The PDK used here is ASAP7 with modified .lib files: the timing, capacitance and power values were changed, while the .lef, .gds and wire RC files are unchanged. All results below are for the modified .lib, and differ from what the original PDK gives.

<file path="config.mk">
export PLATFORM = asap7
export DESIGN_NAME = bpu_upd_queue
export DESIGN_NICKNAME = d
export VERILOG_FILES = /design/src/rtl/bpu_upd_queue.sv
export SDC_FILE = /design/constraint.sdc
export NUM_CORES = 1
export LEC_CHECK = 0
export ABC_CLOCK_PERIOD_IN_PS = 1490
export BUFFER_PORTS_ARGS = -buffer_cell BUFx3_ASAP7_75t_R
export CAP_MARGIN = 40
export CORE_MARGIN = 1
export CORE_UTILIZATION = 59
export CORNER = TC
export DETAILED_ROUTE_END_ITERATION = 10
export PLACE_DENSITY_LB_ADDON = 0.1
export SLEW_MARGIN = 40
export SYNTH_ARGS = -nofsm -noshare
export SYNTH_HDL_FRONTEND = slang
export SYNTH_HIERARCHICAL = 1
export SYNTH_MINIMUM_KEEP_SIZE = 0
export SYNTH_SLANG_ARGS = --single-unit
export TC_NLDM_LIB_FILES = /design/modified/asap7sc7p5t_AO_RVT_TT_nldm_211120.lib /design/modified/asap7sc7p5t_INVBUF_RVT_TT_nldm_220122.lib /design/modified/asap7sc7p5t_OA_RVT_TT_nldm_211120.lib /design/modified/asap7sc7p5t_SIMPLE_RVT_TT_nldm_211120.lib /design/modified/asap7sc7p5t_SEQ_RVT_TT_nldm_220123.lib
</file>
<file path="constraint.sdc">
# times in ps, capacitances in fF
create_clock -name clk -period 1490 [get_ports clk]
set_clock_uncertainty 20 [all_clocks]
set_input_delay 372.5 -clock clk [delete_from_list [all_inputs] [get_ports clk]]
set_output_delay 372.5 -clock clk [all_outputs]
set_load 0.5 [all_outputs]
</file>
<file path="src/rtl/bpu_upd_queue.sv">
// Branch-resolution update queue between the BJP execution unit and the BTAC/PHT write port.
// Optional same-cycle empty-queue bypass under `define BPU_UPD_BYPASS_EN.

module bpu_upd_kill #(
  parameter int W = 8
) (
  input  logic         i_trap,
  input  logic         i_ls,
  input  logic [W-1:0] i_ls_id,
  input  logic         i_mis,
  input  logic [W-1:0] i_mis_id,
  input  logic [W-1:0] i_rob_id,
  output logic         o_kill
);
  // a is older than b; the MSB is the ROB wrap bit
  function automatic logic older(input logic [W-1:0] a, input logic [W-1:0] b);
    if (a[W-1] != b[W-1]) older = (a[W-2:0] >= b[W-2:0]);
    else                  older = (a[W-2:0] <  b[W-2:0]);
  endfunction

  assign o_kill = i_trap
                | (i_ls  & (older(i_ls_id, i_rob_id) | (i_ls_id == i_rob_id)))
                | (i_mis & older(i_mis_id, i_rob_id));
endmodule

module bpu_upd_queue #(
  parameter int DEPTH        = 4,
  parameter int PC_WIDTH     = 32,
  parameter int ROB_ID_WIDTH = 8
) (
  input  logic                    clk,
  input  logic                    rst_n,
  input  logic                    i_exu_iq_btac_vld,
  input  logic [ROB_ID_WIDTH-1:0] i_exu_iq_rob_id,
  input  logic                    i_exu_iq_btac_taken,
  input  logic                    i_exu_iq_btac_new_br,
  input  logic                    i_exu_iq_type,
  input  logic                    i_exu_iq_len,
  input  logic                    i_exu_iq_tsucc,
  input  logic [PC_WIDTH-1:0]     i_exu_iq_btac_addr,
  input  logic [PC_WIDTH-1:0]     i_exu_iq_btac_taddr,
  input  logic [1:0]              i_exu_iq_btac_idx,
  input  logic [11:0]             i_exu_iq_pht_idx,
  input  logic [1:0]              i_exu_iq_pht_status,
  input  logic                    i_csr_trap_flush,
  input  logic                    i_exu_ls_flush,
  input  logic [ROB_ID_WIDTH-1:0] i_exu_ls_rob_id,
  input  logic                    i_exu_mis_flush,
  input  logic [ROB_ID_WIDTH-1:0] i_exu_mis_rob_id,
  input  logic                    i_bpu_upd_rdy,
  output logic                    o_bpu_upd_vld,
  output logic                    o_bpu_upd_taken,
  output logic                    o_bpu_upd_new_br,
  output logic                    o_bpu_upd_type,
  output logic                    o_bpu_upd_len,
  output logic                    o_bpu_upd_tsucc,
  output logic [PC_WIDTH-1:0]     o_bpu_upd_addr,
  output logic [PC_WIDTH-1:0]     o_bpu_upd_taddr,
  output logic [1:0]              o_bpu_upd_btac_idx,
  output logic [11:0]             o_bpu_upd_pht_idx,
  output logic [1:0]              o_bpu_upd_pht_status,
  output logic                    o_upd_full,
  output logic [$clog2(DEPTH):0]  o_upd_cnt,
  output logic                    o_upd_drop
);
  localparam int AW = $clog2(DEPTH);

  typedef struct packed {
    logic                taken;
    logic                new_br;
    logic                typ;
    logic                len;
    logic                tsucc;
    logic [PC_WIDTH-1:0] addr;
    logic [PC_WIDTH-1:0] taddr;
    logic [1:0]          btac_idx;
    logic [11:0]         pht_idx;
    logic [1:0]          pht_status;
  } upd_t;

  logic [AW:0]             head_q, head_d, tail_q, tail_d;
  logic [DEPTH-1:0]        live_q, live_d, kill_slot;
  upd_t                    slot_q [DEPTH];
  upd_t                    slot_d [DEPTH];
  logic [ROB_ID_WIDTH-1:0] rob_q  [DEPTH];
  logic [ROB_ID_WIDTH-1:0] rob_d  [DEPTH];
  logic [AW-1:0]           hidx, tidx;
  logic                    kill_in, empty, full, byp, vld, pop, adv, push;
  upd_t                    in_pkt, hd;

  assign hidx = head_q[AW-1:0];
  assign tidx = tail_q[AW-1:0];

  for (genvar i = 0; i < DEPTH; i++) begin : g_kill
    bpu_upd_kill #(.W(ROB_ID_WIDTH)) u_kill (
      .i_trap(i_csr_trap_flush), .i_ls(i_exu_ls_flush), .i_ls_id(i_exu_ls_rob_id),
      .i_mis(i_exu_mis_flush), .i_mis_id(i_exu_mis_rob_id),
      .i_rob_id(rob_q[i]), .o_kill(kill_slot[i])
    );
  end

  bpu_upd_kill #(.W(ROB_ID_WIDTH)) u_kill_in (
    .i_trap(i_csr_trap_flush), .i_ls(i_exu_ls_flush), .i_ls_id(i_exu_ls_rob_id),
    .i_mis(i_exu_mis_flush), .i_mis_id(i_exu_mis_rob_id),
    .i_rob_id(i_exu_iq_rob_id), .o_kill(kill_in)
  );

  always_comb begin
    in_pkt = '{taken: i_exu_iq_btac_taken, new_br: i_exu_iq_btac_new_br,
               typ: i_exu_iq_type, len: i_exu_iq_len, tsucc: i_exu_iq_tsucc,
               addr: i_exu_iq_btac_addr, taddr: i_exu_iq_btac_taddr,
               btac_idx: i_exu_iq_btac_idx, pht_idx: i_exu_iq_pht_idx,
               pht_status: i_exu_iq_pht_status};
    empty = (head_q == tail_q);
    full  = (head_q[AW-1:0] == tail_q[AW-1:0]) & (head_q[AW] != tail_q[AW]);
`ifdef BPU_UPD_BYPASS_EN
    byp = empty & i_exu_iq_btac_vld & ~kill_in;
`else
    byp = 1'b0;
`endif
    vld  = byp | (~empty & live_q[hidx] & ~kill_slot[hidx]);
    pop  = vld & i_bpu_upd_rdy;
    // a dead, unretired head slot is skipped one per cycle without a handshake
    adv  = (pop & ~byp) | (~empty & ~live_q[hidx]);
    push = i_exu_iq_btac_vld & ~full & ~kill_in & ~(byp & i_bpu_upd_rdy);
    hd   = byp ? in_pkt : slot_q[hidx];

    head_d = head_q + {{AW{1'b0}}, adv};
    tail_d = tail_q + {{AW{1'b0}}, push};
    live_d = live_q & ~kill_slot;
    slot_d = slot_q;
    rob_d  = rob_q;
    if (adv) live_d[hidx] = 1'b0;
    if (push) begin
      live_d[tidx] = 1'b1;
      slot_d[tidx] = in_pkt;
      rob_d[tidx]  = i_exu_iq_rob_id;
    end
    if (i_csr_trap_flush) begin
      head_d = '0;
      tail_d = '0;
      live_d = '0;
    end
  end

  always_ff @(posedge clk or negedge rst_n) begin
    if (!rst_n) begin
      head_q <= '0;
      tail_q <= '0;
      live_q <= '0;
      for (int i = 0; i < DEPTH; i++) begin
        slot_q[i] <= '0;
        rob_q[i]  <= '0;
      end
    end else begin
      head_q <= head_d;
      tail_q <= tail_d;
      live_q <= live_d;
      slot_q <= slot_d;
      rob_q  <= rob_d;
    end
  end

  assign o_bpu_upd_vld      = vld;
  assign o_bpu_upd_taken    = hd.taken;
  assign o_bpu_upd_new_br   = hd.new_br;
  assign o_bpu_upd_type     = hd.typ;
  assign o_bpu_upd_len      = hd.len;
  assign o_bpu_upd_tsucc    = hd.tsucc;
  assign o_bpu_upd_addr     = hd.addr;
  assign o_bpu_upd_taddr    = hd.taddr;
  assign o_bpu_upd_btac_idx = hd.btac_idx;
  assign o_bpu_upd_pht_idx  = hd.pht_idx;
  assign o_upd_full         = full;
  assign o_upd_cnt          = tail_q - head_q;
  assign o_upd_drop         = i_exu_iq_btac_vld & full;

  always_comb begin
    if (hd.new_br)     o_bpu_upd_pht_status = hd.taken ? 2'b10 : 2'b01;
    else if (hd.taken) o_bpu_upd_pht_status = (hd.pht_status == 2'b11) ? 2'b11 : hd.pht_status + 2'b01;
    else               o_bpu_upd_pht_status = (hd.pht_status == 2'b00) ? 2'b00 : hd.pht_status - 2'b01;
  end
endmodule

</file>
<file path="asap7_excerpts/config.mk">
# Excerpt of asap7/config.mk
# The design's config.mk overrides what is set with ?=.
export DONT_USE_CELLS          = *x1p*_ASAP7* *xp*_ASAP7*
export DONT_USE_CELLS          += SDF* ICG*
export MIN_ROUTING_LAYER       ?= M2
export MIN_CLK_ROUTING_LAYER   ?= M4
export MAX_ROUTING_LAYER       ?= M7
</file>
<file path="asap7_excerpts/tech.lef">
# Excerpt of asap7/lef/asap7_tech_1x_201209.lef
LAYER M1
  TYPE ROUTING ;
  DIRECTION VERTICAL ;
  PITCH 0.036 ;
  WIDTH 0.018 ;
END M1
LAYER M2
  TYPE ROUTING ;
  DIRECTION HORIZONTAL ;
  WIDTH 0.018 ;
  PITCH 0.045 0.036 ;
END M2
LAYER M3
  TYPE ROUTING ;
  DIRECTION VERTICAL ;
  PITCH 0.036 ;
  WIDTH 0.018 ;
END M3
LAYER M4
  TYPE ROUTING ;
  DIRECTION HORIZONTAL ;
  PITCH 0.048 ;
  WIDTH 0.024 ;
END M4
LAYER M5
  TYPE ROUTING ;
  DIRECTION VERTICAL ;
  PITCH 0.048 ;
  WIDTH 0.024 ;
END M5
LAYER M6
  TYPE ROUTING ;
  DIRECTION HORIZONTAL ;
  PITCH 0.064 ;
  WIDTH 0.032 ;
END M6
LAYER M7
  TYPE ROUTING ;
  DIRECTION VERTICAL ;
  PITCH 0.064 ;
  WIDTH 0.032 ;
  TYPE ROUTING ;
  DIRECTION VERTICAL ;
END M7
# Excerpt of asap7/lef/asap7sc7p5t_28_R_1x_220121a.lef
SITE asap7sc7p5t
  CLASS CORE ;
  SIZE 0.054 BY 0.270 ;
END asap7sc7p5t
</file>
<file path="asap7_excerpts/setRC.tcl">
# Excerpt of asap7/setRC.tcl
# kohm/um and fF/um, for estimates until the routed wires are extracted.
set_layer_rc -layer M2 -resistance 4.62311E-02 -capacitance 1.84542E-01
set_layer_rc -layer M3 -resistance 3.63251E-02 -capacitance 1.53955E-01
set_layer_rc -layer M4 -resistance 2.03083E-02 -capacitance 1.89434E-01
set_layer_rc -layer M5 -resistance 1.93005E-02 -capacitance 1.71593E-01
set_layer_rc -layer M6 -resistance 1.18619E-02 -capacitance 1.76146E-01
set_layer_rc -layer M7 -resistance 1.25311E-02 -capacitance 1.47030E-01
set_wire_rc -signal -resistance 3.23151E-02 -capacitance 1.73323E-01
set_wire_rc -clock -resistance 5.13971E-02 -capacitance 1.44549E-01
</file>
<file path="asap7_excerpts/modified/cells.lib">
/* modified .lib: these are not the original PDK's values */
/* An excerpt, not the whole library; the values are the modified ones that the flow read. It holds,
   for a selection of cell families, the type with the most instances after synthesis of the first
   run. It also covers part of the worst setup path after synthesis of the first run. Some of that
   path's arcs have their delay table, with only the index points near the path's slews and loads.
   Of an arc's conditions, only those that set its delay on the path are kept. Further tables are
   examples, with their first few index points only. All files have the units and conditions of the
   first. Everything else is left out. */
/* /design/modified/asap7sc7p5t_AO_RVT_TT_nldm_211120.lib (modified) */
library (asap7sc7p5t_AO_RVT_TT_nldm_211120) {
  delay_model : table_lookup;
  capacitive_load_unit (1,ff);
  leakage_power_unit : "1pW";
  time_unit : "1ps";
  voltage_unit : "1V";
  input_threshold_pct_fall : 50;
  input_threshold_pct_rise : 50;
  nom_voltage : 0.7;
  output_threshold_pct_fall : 50;
  output_threshold_pct_rise : 50;
  slew_lower_threshold_pct_fall : 10;
  slew_lower_threshold_pct_rise : 10;
  slew_upper_threshold_pct_fall : 90;
  slew_upper_threshold_pct_rise : 90;
  lu_table_template (delay_template_7x7_x1) {
    variable_1 : input_net_transition;
    variable_2 : total_output_net_capacitance;
  }
  power_lut_template (power_template_7x7_x1) {
    variable_1 : input_transition_time;
    variable_2 : total_output_net_capacitance;
  }
  cell (AO211x2_ASAP7_75t_R) {
    area : 0.23328;
    pin (Y) {
      direction : output;
      function : "(A1 * A2) + (B) + (C)";
      max_capacitance : 92.16;
      timing () {
        related_pin : "A2";
        timing_sense : positive_unate;
        timing_type : combinational;
        cell_rise (delay_template_7x7_x1) {
          index_1 ("20, 40");
          index_2 ("1.44, 2.88, 5.76");
          values ( \
            "57.4488, 64.9068, 77.589", \
            "66.1185, 73.595, 86.2634" \
          );
        }
      }
    }
    pin (A1) {
      direction : input;
      capacitance : 1.09463;
    }
    pin (A2) {
      direction : input;
      capacitance : 1.03139;
    }
    pin (B) {
      direction : input;
      capacitance : 0.992362;
    }
    pin (C) {
      direction : input;
      capacitance : 1.04044;
    }
  }
  cell (AO21x1_ASAP7_75t_R) {
    area : 0.08748;
    leakage_power () {
      value : 158.946;
    }
    pin (Y) {
      direction : output;
      function : "(A1 * A2) + (B)";
      max_capacitance : 46.08;
      internal_power () {
        related_pin : "B";
        when : "(!A1 * !A2)";
        rise_power (power_template_7x7_x1) {
          index_1 ("5, 10, 20");
          index_2 ("0.72, 1.44, 2.88");
          values ( \
            "0.14049, 0.146125, 0.150739", \
            "0.134708, 0.140024, 0.144807", \
            "0.129042, 0.133523, 0.139559" \
          );
        }
      }
    }
    pin (A1) {
      direction : input;
      capacitance : 0.67279;
    }
    pin (A2) {
      direction : input;
      capacitance : 0.689724;
    }
    pin (B) {
      direction : input;
      capacitance : 0.690592;
    }
  }
  cell (AO31x2_ASAP7_75t_R) {
    area : 0.23328;
    pin (Y) {
      direction : output;
      function : "(A1 * A2 * A3) + (B)";
      max_capacitance : 92.16;
      timing () {
        related_pin : "B";
        timing_sense : positive_unate;
        timing_type : combinational;
        when : "(A1 * A2 * !A3)";
        cell_rise (delay_template_7x7_x1) {
          index_1 ("10, 20, 40");
          index_2 ("1.44, 2.88");
          values ( \
            "47.142, 54.7091", \
            "53.3981, 61.0392", \
            "65.4681, 73.2248" \
          );
        }
      }
    }
    pin (A1) {
      direction : input;
      capacitance : 1.34015;
    }
    pin (A2) {
      direction : input;
      capacitance : 1.24744;
    }
    pin (A3) {
      direction : input;
      capacitance : 1.23499;
    }
    pin (B) {
      direction : input;
      capacitance : 1.10325;
    }
  }
  cell (AOI22x1_ASAP7_75t_R) {
    area : 0.1458;
    pin (Y) {
      direction : output;
      function : "(!A1 * !B1) + (!A1 * !B2) + (!A2 * !B1) + (!A2 * !B2)";
      max_capacitance : 46.08;
      timing () {
        related_pin : "A2";
        timing_sense : negative_unate;
        timing_type : combinational;
        when : "(A1 * !B1 * B2)";
        cell_rise (delay_template_7x7_x1) {
          index_1 ("20, 40");
          index_2 ("1.44, 2.88");
          values ( \
            "36.0959, 47.1025", \
            "46.8063, 59.6705" \
          );
        }
      }
    }
    pin (A1) {
      direction : input;
      capacitance : 1.29621;
    }
    pin (A2) {
      direction : input;
      capacitance : 1.45862;
    }
    pin (B1) {
      direction : input;
      capacitance : 1.18272;
    }
    pin (B2) {
      direction : input;
      capacitance : 1.35683;
    }
  }
}
/* /design/modified/asap7sc7p5t_INVBUF_RVT_TT_nldm_220122.lib (modified) */
library (asap7sc7p5t_INVBUF_RVT_TT_nldm_211120) {
  lu_table_template (delay_template_7x7_x1) {
    variable_1 : input_net_transition;
    variable_2 : total_output_net_capacitance;
  }
  cell (BUFx2_ASAP7_75t_R) {
    area : 0.0729;
    leakage_power () {
      value : 260.574;
    }
    pin (Y) {
      direction : output;
      function : "A";
      max_capacitance : 92.16;
      timing () {
        related_pin : "A";
        timing_sense : positive_unate;
        timing_type : combinational;
        cell_rise (delay_template_7x7_x1) {
          index_1 ("5, 10");
          index_2 ("1.44, 2.88");
          values ( \
            "26.737, 31.9717", \
            "29.5436, 34.6683" \
          );
        }
      }
    }
    pin (A) {
      direction : input;
      capacitance : 0.544965;
    }
  }
  cell (INVx1_ASAP7_75t_R) {
    area : 0.04374;
    leakage_power () {
      value : 71.6223;
    }
    pin (Y) {
      direction : output;
      function : "!A";
      max_capacitance : 46.08;
      timing () {
        related_pin : "A";
        timing_sense : negative_unate;
        timing_type : combinational;
        cell_rise (delay_template_7x7_x1) {
          index_1 ("5, 10, 20");
          index_2 ("0.72, 1.44, 2.88");
          values ( \
            "12.2257, 17.419, 27.5686", \
            "15.3979, 20.5601, 30.6438", \
            "20.52, 27.0254, 37.4613" \
          );
        }
      }
    }
    pin (A) {
      direction : input;
      capacitance : 0.867899;
    }
  }
}
/* /design/modified/asap7sc7p5t_OA_RVT_TT_nldm_211120.lib (modified) */
library (asap7sc7p5t_OA_RVT_TT_nldm_211120) {
  lu_table_template (delay_template_7x7_x1) {
    variable_1 : input_net_transition;
    variable_2 : total_output_net_capacitance;
  }
  cell (OA211x2_ASAP7_75t_R) {
    area : 0.11664;
    leakage_power () {
      value : 240.838;
    }
    pin (Y) {
      direction : output;
      function : "(A1 * B * C) + (A2 * B * C)";
      max_capacitance : 92.16;
      timing () {
        related_pin : "C";
        timing_sense : positive_unate;
        timing_type : combinational;
        when : "(A1 * A2 * B)";
        cell_fall (delay_template_7x7_x1) {
          index_1 ("20, 40");
          index_2 ("1.44, 2.88, 5.76");
          values ( \
            "55.9983, 61.4169, 69.9424", \
            "66.1994, 71.61, 80.1878" \
          );
        }
      }
    }
    pin (A1) {
      direction : input;
      capacitance : 0.600353;
    }
    pin (A2) {
      direction : input;
      capacitance : 0.635797;
    }
    pin (B) {
      direction : input;
      capacitance : 0.484389;
    }
    pin (C) {
      direction : input;
      capacitance : 0.497478;
    }
  }
}
/* /design/modified/asap7sc7p5t_SIMPLE_RVT_TT_nldm_211120.lib (modified) */
library (asap7sc7p5t_SIMPLE_RVT_TT_nldm_211120) {
  lu_table_template (delay_template_7x7_x1) {
    variable_1 : input_net_transition;
    variable_2 : total_output_net_capacitance;
  }
  power_lut_template (power_template_7x7_x1) {
    variable_1 : input_transition_time;
    variable_2 : total_output_net_capacitance;
  }
  cell (AND2x2_ASAP7_75t_R) {
    area : 0.08748;
    leakage_power () {
      value : 214.194;
    }
    pin (Y) {
      direction : output;
      function : "(A * B)";
      max_capacitance : 92.16;
    }
    pin (A) {
      direction : input;
      capacitance : 0.570325;
    }
    pin (B) {
      direction : input;
      capacitance : 0.62106;
    }
  }
  cell (AND3x1_ASAP7_75t_R) {
    area : 0.08748;
    pin (Y) {
      direction : output;
      function : "(A * B * C)";
      max_capacitance : 46.08;
      timing () {
        related_pin : "C";
        timing_sense : positive_unate;
        timing_type : combinational;
        cell_rise (delay_template_7x7_x1) {
          index_1 ("40, 80");
          index_2 ("0.72, 1.44");
          values ( \
            "48.6153, 55.0398", \
            "56.0821, 62.6413" \
          );
        }
      }
    }
    pin (A) {
      direction : input;
      capacitance : 0.695911;
    }
    pin (B) {
      direction : input;
      capacitance : 0.652558;
    }
    pin (C) {
      direction : input;
      capacitance : 0.651702;
    }
  }
  cell (MAJx2_ASAP7_75t_R) {
    area : 0.13122;
    leakage_power () {
      value : 332.323;
    }
    pin (Y) {
      direction : output;
      function : "(A * B) + (A * C) + (B * C)";
      max_capacitance : 92.16;
      timing () {
        related_pin : "A";
        timing_sense : positive_unate;
        timing_type : combinational;
        cell_rise (delay_template_7x7_x1) {
          index_1 ("5, 10, 20");
          index_2 ("1.44, 2.88");
          values ( \
            "40.7782, 48.0141", \
            "43.554, 50.7755", \
            "49.6408, 56.8342" \
          );
        }
      }
    }
    pin (A) {
      direction : input;
      capacitance : 0.675308;
    }
    pin (B) {
      direction : input;
      capacitance : 1.27431;
    }
    pin (C) {
      direction : input;
      capacitance : 1.08368;
    }
  }
  cell (NAND2x1_ASAP7_75t_R) {
    area : 0.08748;
    leakage_power () {
      value : 158.75;
    }
    pin (Y) {
      direction : output;
      function : "(!A) + (!B)";
      max_capacitance : 46.08;
      timing () {
        related_pin : "B";
        timing_sense : negative_unate;
        timing_type : combinational;
        cell_fall (delay_template_7x7_x1) {
          index_1 ("20, 40");
          index_2 ("0.72, 1.44");
          values ( \
            "13.4849, 17.3036", \
            "17.0329, 22.3069" \
          );
        }
      }
    }
    pin (A) {
      direction : input;
      capacitance : 1.24763;
    }
    pin (B) {
      direction : input;
      capacitance : 1.24782;
    }
  }
  cell (NOR2x1_ASAP7_75t_R) {
    area : 0.08748;
    leakage_power () {
      value : 151.816;
    }
    pin (Y) {
      direction : output;
      function : "(!A * !B)";
      max_capacitance : 46.08;
      timing () {
        related_pin : "A";
        timing_sense : negative_unate;
        timing_type : combinational;
        cell_rise (delay_template_7x7_x1) {
          index_1 ("5, 10");
          index_2 ("0.72, 1.44, 2.88");
          values ( \
            "13.0096, 16.9424, 24.69", \
            "15.1173, 19.0811, 26.869" \
          );
        }
      }
      internal_power () {
        related_pin : "B";
        rise_power (power_template_7x7_x1) {
          index_1 ("5, 10");
          index_2 ("0.72, 1.44");
          values ( \
            "0.187026, 0.190692", \
            "0.181097, 0.186737" \
          );
        }
      }
    }
    pin (A) {
      direction : input;
      capacitance : 1.08147;
    }
    pin (B) {
      direction : input;
      capacitance : 1.09855;
    }
  }
  cell (OR2x2_ASAP7_75t_R) {
    area : 0.08748;
    leakage_power () {
      value : 361.948;
    }
    pin (Y) {
      direction : output;
      function : "(A) + (B)";
      max_capacitance : 92.16;
      timing () {
        related_pin : "A";
        timing_sense : positive_unate;
        timing_type : combinational;
        cell_rise (delay_template_7x7_x1) {
          index_1 ("5, 10");
          index_2 ("1.44, 2.88, 5.76");
          values ( \
            "30.4649, 36.0199, 45.9572", \
            "33.3697, 38.951, 48.8928" \
          );
        }
      }
    }
    pin (A) {
      direction : input;
      capacitance : 0.53712;
    }
    pin (B) {
      direction : input;
      capacitance : 0.55201;
    }
  }
  cell (TIEHIx1_ASAP7_75t_R) {
    area : 0.04374;
    leakage_power () {
      value : 1.39416;
    }
    pin (H) {
      direction : output;
      function : "1";
    }
  }
  cell (XNOR2x1_ASAP7_75t_R) {
    area : 0.17496;
    pin (Y) {
      direction : output;
      function : "(A * B) + (!A * !B)";
      max_capacitance : 46.08;
      timing () {
        related_pin : "A";
        timing_sense : positive_unate;
        timing_type : combinational;
        when : "B";
        cell_fall (delay_template_7x7_x1) {
          index_1 ("5, 10, 20");
          index_2 ("0.72, 1.44");
          values ( \
            "31.1513, 35.0933", \
            "34.1296, 38.0533", \
            "39.8885, 43.9092" \
          );
        }
      }
    }
    pin (A) {
      direction : input;
      capacitance : 1.45878;
    }
    pin (B) {
      direction : input;
      capacitance : 1.4557;
    }
  }
  cell (XNOR2x2_ASAP7_75t_R) {
    area : 0.16038;
    leakage_power () {
      value : 544.035;
    }
    pin (Y) {
      direction : output;
      function : "(A * B) + (!A * !B)";
      max_capacitance : 92.16;
    }
    pin (A) {
      direction : input;
      capacitance : 0.933749;
    }
    pin (B) {
      direction : input;
      capacitance : 0.902734;
    }
  }
}
/* /design/modified/asap7sc7p5t_SEQ_RVT_TT_nldm_220123.lib (modified) */
library (asap7sc7p5t_SEQ_RVT_TT_nldm_220123) {
  lu_table_template (delay_template_7x7) {
    variable_1 : input_net_transition;
    variable_2 : total_output_net_capacitance;
  }
  power_lut_template (passive_power_template_7x1) {
    variable_1 : input_transition_time;
  }
  cell (DFFASRHQNx1_ASAP7_75t_R) {
    area : 0.37908;
    leakage_power () {
      value : 398.206;
    }
    pin (QN) {
      direction : output;
      function : "IQN";
      max_capacitance : 46.08;
      timing () {
        related_pin : "CLK";
        timing_sense : non_unate;
        timing_type : rising_edge;
        cell_rise (delay_template_7x7) {
          index_1 ("5, 10");
          index_2 ("0.72, 1.44");
          values ( \
            "75.9033, 83.5794", \
            "78.4558, 86.1295" \
          );
        }
      }
    }
    pin (CLK) {
      direction : input;
      capacitance : 0.59714;
      internal_power () {
        when : "(!D * !RESETN * !SETN * !QN)";
        rise_power (passive_power_template_7x1) {
          index_1 ("5, 10, 20");
          values ( \
            "0.283035, 0.279954, 0.274782" \
          );
        }
      }
    }
    pin (D) {
      direction : input;
      capacitance : 0.724566;
    }
    pin (RESETN) {
      direction : input;
      capacitance : 0.954329;
    }
    pin (SETN) {
      direction : input;
      capacitance : 1.39249;
    }
    ff (IQN,IQNN) {
      clear : "!SETN";
      clocked_on : "CLK";
      next_state : "!D";
      preset : "!RESETN";
    }
  }
}
</file>
Results with the modified .lib:
# The excerpt's cells in the synthesized netlist of the first run
[synth_cell_usage]
columns = ["lib_cell", "n", "total_area_um2"]
rows = [
  ["AO21x1", 511, 44.702],
  ["DFFASRHQNx1", 382, 144.809],
  ["INVx1", 263, 11.504],
  ["NOR2x1", 254, 22.220],
  ["AND2x2", 211, 18.458],
  ["NAND2x1", 114, 9.973],
  ["OA211x2", 113, 13.180],
  ["BUFx2", 74, 5.395],
  ["XNOR2x2", 18, 2.887],
  ["MAJx2", 15, 1.968],
  ["AND3x1", 13, 1.137],
  ["XNOR2x1", 12, 2.100],
  ["AO31x2", 10, 2.333],
  ["AOI22x1", 10, 1.458],
  ["OR2x2", 10, 0.875],
  ["AO211x2", 5, 1.166],
  ["TIEHIx1", 1, 0.044],
  ["other types (19)", 204, 24.436],
  ["total", 2220, 308.644],
]

# Slew, load and delay along the worst setup path after synthesis of the first run
# No wires, ideal clock.
[synth_launch]
kind = "input -> output"
port_arrival_ps = 372.5
[synth_arcs]
columns = ["lib_cell", "pins", "edges", "input_slew_ps", "fanout", "output_load_fF", "cell_delay_ps"]
rows = [
  ["XNOR2x1", "A -> Y", "fall -> fall", 0.0, 1, 0.49, 26.9],
  ["OA211x2", "C -> Y", "fall -> fall", 30.8, 2, 2.09, 64.0],
  ["AOI22x1", "A2 -> Y", "fall -> rise", 23.7, 2, 2.02, 42.7],
  ["AND3x1", "C -> Y", "rise -> rise", 59.8, 1, 1.02, 55.0],
  ["AO211x2", "A2 -> Y", "rise -> rise", 27.2, 1, 1.10, 58.8],
  ["AO31x2", "B -> Y", "rise -> rise", 22.8, 2, 1.96, 57.9],
  ["NAND2x1", "B -> Y", "rise -> fall", 30.0, 1, 0.48, 13.7],
  ["OA211x2", "B -> Y", "fall -> fall", 15.5, 2, 1.36, 51.1],
  ["OA211x2", "A2 -> Y", "fall -> fall", 21.5, 1, 0.50, 44.8],
]
[synth_path_end]
arrival_time_ps = 787.4
t_required_ps = 1097.5
slack_ps = 310.1

Results with the modified .lib:
==> results list, run 1 <==
- Count of endpoints failing setup in the final report: 0
- First-pass detailed-route iteration total: 4
- Post-DR wirelength/cell: 2.215 um
- CTS max path bufs: 3
* Unrepaired setup endpoints after global routing: no
- The synthesized design contains 382 register bits.
- Static timing analysis puts the maximum clock frequency at 750.3 MHz.
- Detailed-route wire length: 6514 um
- The netlist uses 36 different library cells.
- MaxCap Viol Count: 0
- Average footprint of a synthesized cell: 0.1390 um2
* Proportion of synthesized chip area in sequential cells: 46.92%
* Result of the run: complete, no violations
- Synthesis-to-layout area growth: 16.14%
* Highest ir drop seen on vdd: 1.193 mV
* Final worst path period share: 89.45%
- TritonCTS built the clock tree.
* Worst hold path class: register to register
- Gates resized during post-CTS repair numbered 0.
- In the final layout, the share of cells above drive strength 1 is 28.38%.
- LEAKAGE: 446.3 nW
* Buffers inserted during post-CTS setup optimization: 0
- Vias after detailed routing: 21670
- Synthesis produced a netlist whose cell count is 2220.
- Count of buffers inserted at the top-level ports: 206
- Post-CTS Hold Fix Bufs: 0
- Fin Setup TNS: 0 ps
* First-pass GRT wire length: 10270 um
- Syn. warnings: 37
* Cell area after synthesis: 308.6 um2
* Commonest cells in the netlist: 511 x AO21x1, 382 x DFFASRHQNx1, 263 x INVx1, 254 x NOR2x1, 211 x AND2x2
* HPWL after detailed placement: 4277 um
- TritonCTS Buffers: 24
* Highest fanout seen on the critical path: 15
- For the pin with the worst max-slew slack, the measured transition is 190.4 ps.
* Clk pin slew, worst setup/hold paths: 29 ps
- The worst setup path is captured at an output pin.
- Most used flip-flop cell after synthesis: DFFASRHQNx1
* Sort of element at the start of the critical path: input port
- Final #Nets: 2875
- Antenna viol nets, final: 0
- Design Power: 1.298 mW
- Die height: 24.87 um
* Remaining DRCs: 0
- Max-slew violation total from the final report: 0
- The initial utilization of the core area, before any placement, comes to 59.58%.
* Pwr Density: 3621 nW/um2
* Wire length on M2: 2293 um
- Dominant cell by count in the synthesized netlist: AO21x1
- In this run the number of H-tree levels came out at 1.
* Die Wd: 24.87 um
* Skew-Pair Late Insertion Delay: 161 ps
- Final min period: 1333 ps
* Die Outline Area: 618.6 um2
- Top-Level Pins: 207
- For this run the aggregate overflow at the end of global routing stands at 0.
- # rows: 84
- Entering global routing, the biggest net connects 95 pins.
* Synth top area cells: DFFASRHQNx1 47%, AO21x1 14%, NOR2x1 7.2%
- CTS placed an instance of BUFx8 at the clock tree root.
- Summed over all nets, wire length on M3 after detailed routing comes to 3238 um.
- Global routing used 12.59% of the available tracks.
- Counting every sink on the clock net gives 382.
- For this block, the initial DRC count from the detailed router was 478.
* Total core area: 518.1 um2
- Top-area cell type share of the netlist area: 46.92%
- Via count of the first global-routing pass: 20160
* Final RePlAce weighted congestion: 0.5750
* Dominant cell type by area after synthesis: DFFASRHQNx1
- Vias per cell: 7.369
- For this run, asynchronously set or reset flops after synthesis account for 100.0%.
- The number of antenna diodes in the final layout is 0.
- The routed design uses 757 um of M4 wire.
* Arrival time at the worst endpoint: 940 ps
- The number of endpoints with negative hold slack in the final report was 0.
* Required time worst endpoint: 1098 ps
- The worst pin sits at a relative slew slack of 40.51%.
- The worst setup path is of the input port to output pin kind.
## cells by family (layout without fill, tap and decap cells)
logic type	Yosys count	count (layout)	share of synthesized area, %
AND/OR/NAND/NOR	618	618	17.64
buffers and inverters	415	587	8.470
AO/OA/AOI/OAI	751	751	24.28
flip-flops	382	382	46.92
adder cells (fa/ha/maj)	16	16	0.7039
other	1	382	0.01417
XOR/XNOR	37	37	1.979
## metal layers
metal  part of all wire [%]  track usage [%]  vias to the layer above
M6                        0                0                        0
M2                       35            30.21                    12000
M3                       50            26.35                     1582
M1                        -                -                     7900
M7                        0                0                        -
M5                      3.5            2.605                        0
M4                       12            2.522                      186
## where the power goes
part / switching [mW] / internal (mW) / leakage (nW)
Sequential: 0.0624 / 0.398 / 90.9
Combinational: 0.246 / 0.323 / 326
Clock: 0.129 / 0.139 / 29.8
Total: 0.437 / 0.860 / 446
## sequential cells by signal (all words and copies together), names as in the netlist
name / cells
head_q: 3
live_q: 4
rob_q: 32
slot_q: 340
tail_q: 3
## final cells by class
cell class                      count  area (um2)
Clock buffer                       35       9.681
Multi-Input combinational cell   1422       137.7
Timing Repair Buffer              273       32.03
Tap cell                          168       4.899
Clock inverter                      6      0.5249
Fill cell                        2776       159.6
Sequential cell                   382       144.8
Tie cell                          382       16.71
Inverter                          273       12.16
## critical path, stage by stage
cell	delay, ps
BUFx3	53
XNOR2x1	66
OA211x2	66
AOI22x1	46
AND3x1	58
AO211x2	61
AO31x2	63
NAND2x1	16
OA211x2	52
OA211x2	44
BUFx3	34
## cell usage in the layout (no fill, tap or decap), drive strengths merged, types with 10 or more instances in the layout
master and n:
AO21 540, DFFASRHQN 382, TIEHI 382, BUF 308, INV 279, NOR2 258, AND2 211, NAND2 114
OA211 113, XNOR2 30, OAI21 21, OA21 20, MAJ 15, AND3 13, OR2 11, OA22 10
AO22 10, AOI22 10, AO31 10
## final timing paths
check,startpoint,end,slack (ps),depth (start not counted)
setup / recovery,i_exu_ls_rob_id[6],o_bpu_upd_vld,157,11
hold reg to reg,slot_q[313],slot_q[313],95,2
hold / removal,slot_q[313],slot_q[313],95,2
max in group asynchronous,rst_n,slot_q[180],770,8
setup reg to reg,head_q[1],slot_q[200],508,11
min in group asynchronous,rst_n,slot_q[56],183,1
## stage by stage
step	area [um2]	utilization [%]	setup slack, ps	instances	hold WS (ps)
CTS	353.0	68.14	162.4	2921	93.96
global placement	338.3	65.29	162.9	2864	95.04
floorplan	325.3	-	310.1	2601	91.40
detailed placement	342.8	66.17	162.7	2880	94.79
finish	358.5	69.19	157.1	2941	94.56
global route	358.5	69.19	146.1	2941	96.83
No activity file was read; power rests on OpenSTA's default activity.
==> run 2, diff against run 1 <==
- CTS_BUF_LIST: default -> BUFx8_ASAP7_75t_R
Results with the modified .lib:
==> run 2 against run 1 <==
Effect of this change:
- flip-flop and latch count unchanged
- register-to-register slack gained 14 ps
- maximum frequency rose by 0.19%
==> results list, run 2 (synthesis results as in run 1) <==
* Result of the run: complete, no violations (unchanged)
- The combinational power share came to 44.4% (was 43.8%).
- Switching power share of the total: 33.85% (was 33.69%)
- Highest ir drop seen on vdd: 1.077 mV (was 1.193 mV)
- The switching power came to 0.4334 mW (was 0.4374 mW).
- H-tree depth: 2 (was 1)
- The die area was 618.6 um2 (unchanged).
* Launch point of the critical path: i_exu_ls_rob_id[6] (unchanged)
* Final RePlAce weighted congestion: 0.5750 (unchanged)
- Most frequent cells in the layout: 511 x AO21x1, 382 x DFFASRHQNx1, 382 x TIEHIx1, 285 x INVx1, 254 x NOR2x1 (was 511 x AO21x1, 382 x DFFASRHQNx1, 382 x TIEHIx1, 260 x INVx1, 254 x NOR2x1).
* Overall global routing resource usage: 12.76% (was 12.59%)
* First-pass GRT wire length: 10350 um (was 10270 um)
- The final total negative setup slack came to 0 ps (unchanged).
* Final min period: 1330 ps (was 1333 ps)
- The number of placement rows is 84 (unchanged).
- The beginning of the worst hold path is slot_q[313] (unchanged).
- The DRC violations left is 0 (unchanged).
- Wire length on M3: 3199 um (was 3238 um)
- Synthesis-to-layout area growth: 16.24% (was 16.14%)
* Via count of the first global-routing pass: 20400 (was 20160)
* Die height: 24.87 um (unchanged)
- The final count of pins violating max slew is 0 (unchanged).
- The number of buffers added to fix hold violations after cts came to 0 (unchanged).
- The number of endpoints with negative hold slack in the final report came to 0 (unchanged).
- Final worst path period share: 89.29% (was 89.45%)
- The detailed-routing iteration count for the pre-antenna-repair pass is 4 (unchanged).
- Worst hold path class: register to register (unchanged)
* FF-to-FF Start: head_q[1] (unchanged)
- Critical Path Sink Type: output pin (unchanged)
- The total M4 wirelength after detailed routing was 788 um (was 757 um).
- Most common library cell in the layout ignoring fill and taps: AO21x1 (unchanged)
- The cell internal power dissipation was 0.8464 mW (was 0.8604 mW).
* Slew headroom: 39.61% (was 40.51%)
- The most flop-heavy register was slot_q (unchanged).
- The net count of the finished layout was 2902 (was 2875).
- The antenna diode count came to 0 (unchanged).
- The die outline width is 24.87 um (unchanged).
- The clock latency reported for the late side of the worst-skew pair was 147 ps (was 161 ps).
- Measured slew at the worst slew-check pin: 193.3 ps (was 190.4 ps)
* Buffers inserted during post-CTS setup optimization: 0 (unchanged)
- The part of the power in the clock network came to 19.5% (was 20.7%).
- Biggest regs: slot_q: 340 flops, rob_q: 32 flops, live_q: 4 flops (unchanged).
- The number of flip-flops under the largest register name came to 340 (unchanged).
- Initial Utilization: 59.58% (unchanged)
- The I/O pin count is 207 (unchanged).
- The highest attainable clock frequency came to 751.7 MHz (was 750.3 MHz).
- Vias after detailed routing: 21770 (was 21670)
* Wire length on M2: 2305 um (was 2293 um)
- The cell area after layout is 358.8 um2 (was 358.5 um2).
- Maximum number of pins on one net before global-route repair: 95 (unchanged)
- The post-CTS clock slew at the launch and capture registers of the worst setup and hold paths is 25 ps (was 29 ps).
- Post-DR wirelength/cell: 2.190 um (was 2.215 um)
* Pwr Density: 3568 nW/um2 (was 3621 nW/um2)
- The share of final-layout standard cells stronger than drive strength 1 was 28.49% (was 28.38%).
- Unrepaired setup endpoints after global routing: no (unchanged).
- CTS max path bufs: 3 (unchanged)
- Arrival time at the worst endpoint: 938 ps (was 940 ps)
* Iter 0 DRT Violations: 456 (was 478)
- The CTS tree was built (unchanged).
* Share of power burned in registers: 36.0% (was 35.5%)
* Design Power: 1.280 mW (was 1.298 mW)
* Highest fanout seen on the critical path: 15 (unchanged)
* CTS-repair resized insts: 0 (unchanged)
- Total core area: 518.1 um2 (unchanged)
- Vias per cell: 7.306 (was 7.369)
- The number of buffers created by CTS came to 51 (was 24).
- Final global-route overflow total: 0 (unchanged)
- The standby leakage power came to 442.0 nW (was 446.3 nW).
- The number of setup violations in the final report came to 0 (unchanged).
- Detailed-route wire length: 6526 um (was 6514 um)
- Sink count of the clock tree: 382 (unchanged)
- The critical path class is input port to output pin (unchanged).
- Clock Tree Root: BUFx8 (unchanged)
- The critical path data required time is 1098 ps (about the same).
- The number of max-cap violations is 0 (unchanged).
* Count of buffers inserted at the top-level ports: 206 (unchanged)
- Sort of element at the start of the critical path: input port (unchanged)
* Placement-stage cell area: 342.8 um2 (unchanged)
* HPWL after detailed placement: 4277 um (unchanged)
* Antenna viol nets, final: 0 (unchanged)
==> run 2: changes by cell type in the layout (fill, tap and decap cells not counted), sizes merged <==
cell | previous run | this run
INV | 279 | 300
BUF | 308 | 326
==> run 2: final timing paths <==
| path | slack (ps) | end | cells after the start |
|---|---|---|---|
| max | 160 | o_bpu_upd_vld | 11 |
| min | 95 | slot_q[313] | 2 |
| max reg2reg | 522 | slot_q[200] | 11 |
| min reg2reg | 95 | slot_q[313] | 2 |
| max in group asynchronous | 770 | slot_q[95] | 8 |
| min in group asynchronous | 198 | slot_q[307] | 1 |
==> run 2: per-stage QoR <==
step                      utilization [%]  setup WS [ps]  hold slack, ps  instances
final                               69.25          159.6           95.31       2980
after global routing                69.25          146.1           97.76       2980
after CTS                           68.19          162.4           94.73       2960
after detailed placement            66.17          162.7           94.79       2880
after global placement              65.29          162.9           95.04       2864
after floorplan                         -          310.1           91.40       2601
==> run 2: cell type report <==
class | count | area, um2
Fill cell | 2784 | 159.3
Sequential cell | 382 | 144.8
Multi-Input combinational cell | 1422 | 137.7
Timing Repair Buffer | 273 | 32.06
Tie cell | 382 | 16.71
Inverter | 273 | 12.16
Clock buffer | 53 | 9.273
Tap cell | 168 | 4.899
Clock inverter | 27 | 1.210
==> run 2: metal layers <==
layer | vias to the layer above | GRT usage (%) | share of wire [%]
M2 | 12010 | 30.39 | 35
M1 | 7968 | - | -
M7 | - | 0 | 0
M5 | 0 | 2.952 | 3.6
M3 | 1569 | 26.21 | 49
M4 | 228 | 3.125 | 12
M6 | 0 | 0 | 0
==> run 2: power groups by stage <==
stage                     Clock [mW]  Sequential, mW  Combinational [mW]
after CTS                      0.251           0.462               0.561
after floorplan                    0           0.465               0.425
after detailed placement           0           0.470               0.559
final                          0.250           0.461               0.569
after global placement             0           0.469               0.545
after global routing           0.262           0.466               0.594
==> run 2: worst max-delay path, stage by stage <==
cell and delay (ps):
BUFx3 54, XNOR2x1 66, OA211x2 66, AOI22x1 45, AND3x1 57, AO211x2 61
AO31x2 63, NAND2x1 16, OA211x2 52, OA211x2 45, BUFx3 34
==> run 3, diff against run 2 <==
--- a/constraint.sdc
+++ b/constraint.sdc
@@ -4,3 +4,3 @@
 set_input_delay 372.5 -clock clk [delete_from_list [all_inputs] [get_ports clk]]
 set_output_delay 372.5 -clock clk [all_outputs]
-set_load 0.5 [all_outputs]
+set_load 2 [all_outputs]
Results with the modified .lib:
==> run 3 against run 2 <==
Effect of this change:
- die area is the same
- non-clock buffer count grew 5
- wire length shrank 0.70%
- global-route usage shrank 0.16 points
- clock-buffer cell count grew 4
- largest power group unchanged
==> results list, run 3 (synthesis results as in run 1) <==
* Result of the run: complete, no violations (unchanged)
* Startpoint of the worst hold path: slot_q[289] (was slot_q[313])
* Endpoints failing hold: 0 (unchanged)
* Buffers inserted during post-CTS setup optimization: 0 (unchanged)
- Skew-Pair Late Insertion Delay: 147 ps (about the same)
* First-pass GRT wire length: 10250 um (was 10350 um)
- The post-detailed-route wirelength per cell was 2.173 um (was 2.190 um).
* Final RePlAce weighted congestion: 0.5907 (was 0.5750)
- Total core area: 518.1 um2 (unchanged)
* Cells after DPL: 2886 (was 2880)
- Crit path max-delay cell type: OA211x2 (unchanged)
* # rows: 84 (unchanged)
* Required time worst endpoint: 1098 ps (about the same)
- HPWL after detailed placement: 4274 um (was 4277 um)
- Final #Nets: 2906 (was 2902)
- The post-CTS clock slew at the launch and capture registers of the worst setup and hold paths is 24 ps (was 25 ps).
- The cell area after layout is 359.3 um2 (was 358.8 um2).
- The detailed router's first-iteration violation count was 527 (was 456).
- Flip-flop count of the largest register after layout: 340 (unchanged)
- The via count of the first global-routing pass came to 20140 (was 20400).
- The die outline width came to 24.87 um (unchanged).
- Total M4 wirelength after detailed routing: 801 um (was 788 um)
* LEAKAGE: 442.5 nW (was 442.0 nW)
- Die height: 24.87 um (unchanged)
- Sort of element at the start of the critical path: input port (unchanged)
- The power density over the cells was 3667 nW/um2 (was 3568 nW/um2).
- Count of endpoints failing setup in the final report: 0 (unchanged)
- The minimum hold slack is 96.14 ps (was 95.31 ps).
- The stage delay of the slowest cell on the critical path is 65 ps (was 66 ps).
- Most flop-heavy register: slot_q (unchanged)
- The critical path's most frequent cell was OA211x2 (unchanged).
- The kind of cell with the highest combined delay on the critical path is compound AO/OA/AOI/OAI gates (unchanged).
- The clock sink count was 382 (unchanged).
* Critical Path End: o_bpu_upd_vld (unchanged)
* TritonCTS clock tree: built (unchanged)
- Vias after detailed routing: 21810 (was 21770)
- Clock Tree Root: BUFx8 (unchanged)
- Unrepaired setup endpoints after global routing: no (unchanged).
- Measured slew at the worst slew-check pin: 193.8 ps (was 193.3 ps)
- Highest ir drop seen on vdd: 0.9784 mV (was 1.077 mV)
- The highest attainable clock frequency was 752.7 MHz (was 751.7 MHz).
- The setup slack at placement is 162.4 ps (was 162.7 ps).
- The share of final-layout standard cells stronger than drive strength 1 came to 28.78% (was 28.49%).
- Wire length on M3: 3170 um (was 3199 um)
* Placement-stage cell area: 343.0 um2 (was 342.8 um2)
* Most frequent cells in the layout: 511 x AO21x1, 382 x DFFASRHQNx1, 382 x TIEHIx1, 278 x INVx1, 254 x NOR2x1 (was 511 x AO21x1, 382 x DFFASRHQNx1, 382 x TIEHIx1, 285 x INVx1, 254 x NOR2x1)
- The largest net degree at the start of global routing was 83 (was 95).
- The via density per instance came to 7.313 (was 7.306).
- The arrival time at the worst endpoint was 936 ps (was 938 ps).
- The count of cells along the worst hold path was 2 (unchanged).
- MaxCap Viol Count: 0 (unchanged)
- Post-CTS Hold Fix Bufs: 0 (unchanged)
- The number of buffers created by CTS is 50 (was 51).
* Most common library cell in the layout ignoring fill and taps: AO21x1 (unchanged)
- Post-Layout Cell Count: 2982 (was 2980)
- The remaining global-route overflow was 0 (unchanged).
- The final total negative setup slack is 0 ps (unchanged).
- Biggest regs: slot_q: 340 flops, rob_q: 32 flops, live_q: 4 flops (unchanged).
- Depth of the most critical reg-to-reg path: 11 (unchanged)
- FF-to-FF Start: head_q[1] (unchanged)
- The die area came to 618.6 um2 (unchanged).
- The I/O pin count came to 207 (unchanged).
- The number of resized instances in the post-cts repair step was 0 (unchanged).
- Remaining DRCs: 0 (unchanged)
- The final standard cell utilization of the core came to 69.36% (was 69.25%).
- The detailed-route wire length was 6480 um (was 6526 um).
- The number of nets with antenna violations after detailed routing was 0 (unchanged).
- Fill cell instance count of the final layout: 2790 (was 2784)
- Crit-path cells: BUFx3 > XNOR2x1 > OA211x2 > AOI22x1 > AND3x1 > AO211x2 > AO31x2 > INVx1 > OA211x2 > OA211x2 > BUFx3 (was BUFx3 > XNOR2x1 > OA211x2 > AOI22x1 > AND3x1 > AO211x2 > AO31x2 > NAND2x1 > OA211x2 > OA211x2 > BUFx3)
- The detailed-routing iteration count for the pre-antenna-repair pass is 4 (unchanged).
- H-tree depth: 2 (unchanged)
* Slew headroom: 39.44% (was 39.61%)
- The class of the tightest hold or removal check was register to register (unchanged).
* Launch point of the critical path: i_exu_ls_rob_id[6] (unchanged)
- The number of logic stages on the critical path including buffering came to 11 (unchanged).
- The final count of pins violating max slew is 0 (unchanged).
- Final worst path period share: 89.17% (was 89.29%)
- Initial Utilization: 59.58% (unchanged)
- The critical path class is input port to output pin (unchanged).
- Highest fanout seen on the critical path: 15 (unchanged)
- The critical path endpoint category is an output pin (unchanged).
* Design Power: 1.318 mW (was 1.280 mW)
- Count of buffers inserted at the top-level ports: 206 (unchanged)
- Setup slack, reg-to-reg: 452 ps (was 522 ps)
* Number of inserted diodes: 0 (unchanged)
* Final min period: 1329 ps (was 1330 ps)
- CP Buf/Inv Count: 3 (was 2)
- The endpoint of the worst register-to-register path is slot_q[141] (was slot_q[200]).
- Wire length on M2: 2287 um (was 2305 um)
* Synthesis-to-layout area growth: 16.42% (was 16.24%)
* Overall global routing resource usage: 12.59% (was 12.76%)
* CTS max path bufs: 3 (unchanged)
- The post-layout worst setup margin came to 161.4 ps (was 159.6 ps).
==> run 3: cell types whose count changed in the layout (fill, tap and decap cells not counted), sizes merged <==
cell  previous run  this run
BUF            326       335
INV            300       293
==> run 3: report_power, final <==
part | total [mW] | switching, mW | internal [mW]
Sequential | 0.462 | 0.0625 | 0.399
Clock | 0.257 | 0.125 | 0.132
Combinational | 0.599 | 0.274 | 0.325
==> run 3: final cells by class <==
type	instances	area (um2)	share of cell area, %
flip-flops and latches	382	144.8	40.30
multi-input cells	1422	137.7	38.31
repair buffers	278	32.21	8.963
tie cells	382	16.71	4.650
inverters	273	12.16	3.384
clock buffers	57	9.973	2.775
well taps	168	4.899	1.363
clock inverters	20	0.9185	0.2556
==> run 3: worst min-delay path by stage <==
stage                  end
6_report       slot_q[289]
5_1_grt        slot_q[289]
4_1_cts        slot_q[317]
3_5_place_dp   slot_q[317]
3_3_place_gp   slot_q[328]
2_1_floorplan  slot_q[261]
==> run 3: metal layers <==
| metal | GRT usage [%] | vias up | share of wire [%] |
|---|---|---|---|
| M7 | 0 | - | 0 |
| M6 | 0 | 2 | 0 |
| M5 | 3.109 | 2 | 3.4 |
| M4 | 2.642 | 188 | 12 |
| M3 | 25.26 | 1505 | 49 |
| M2 | 31.02 | 12140 | 35 |
| M1 | - | 7973 | - |
==> run 3: worst reg2reg max path: cells and delay by family (launching register included) <==
kind	cells	stage delay, ps
compound gates	1	52
xor+xnor	1	83
buf+inv	5	448
flops	1	116
simple gates	4	310
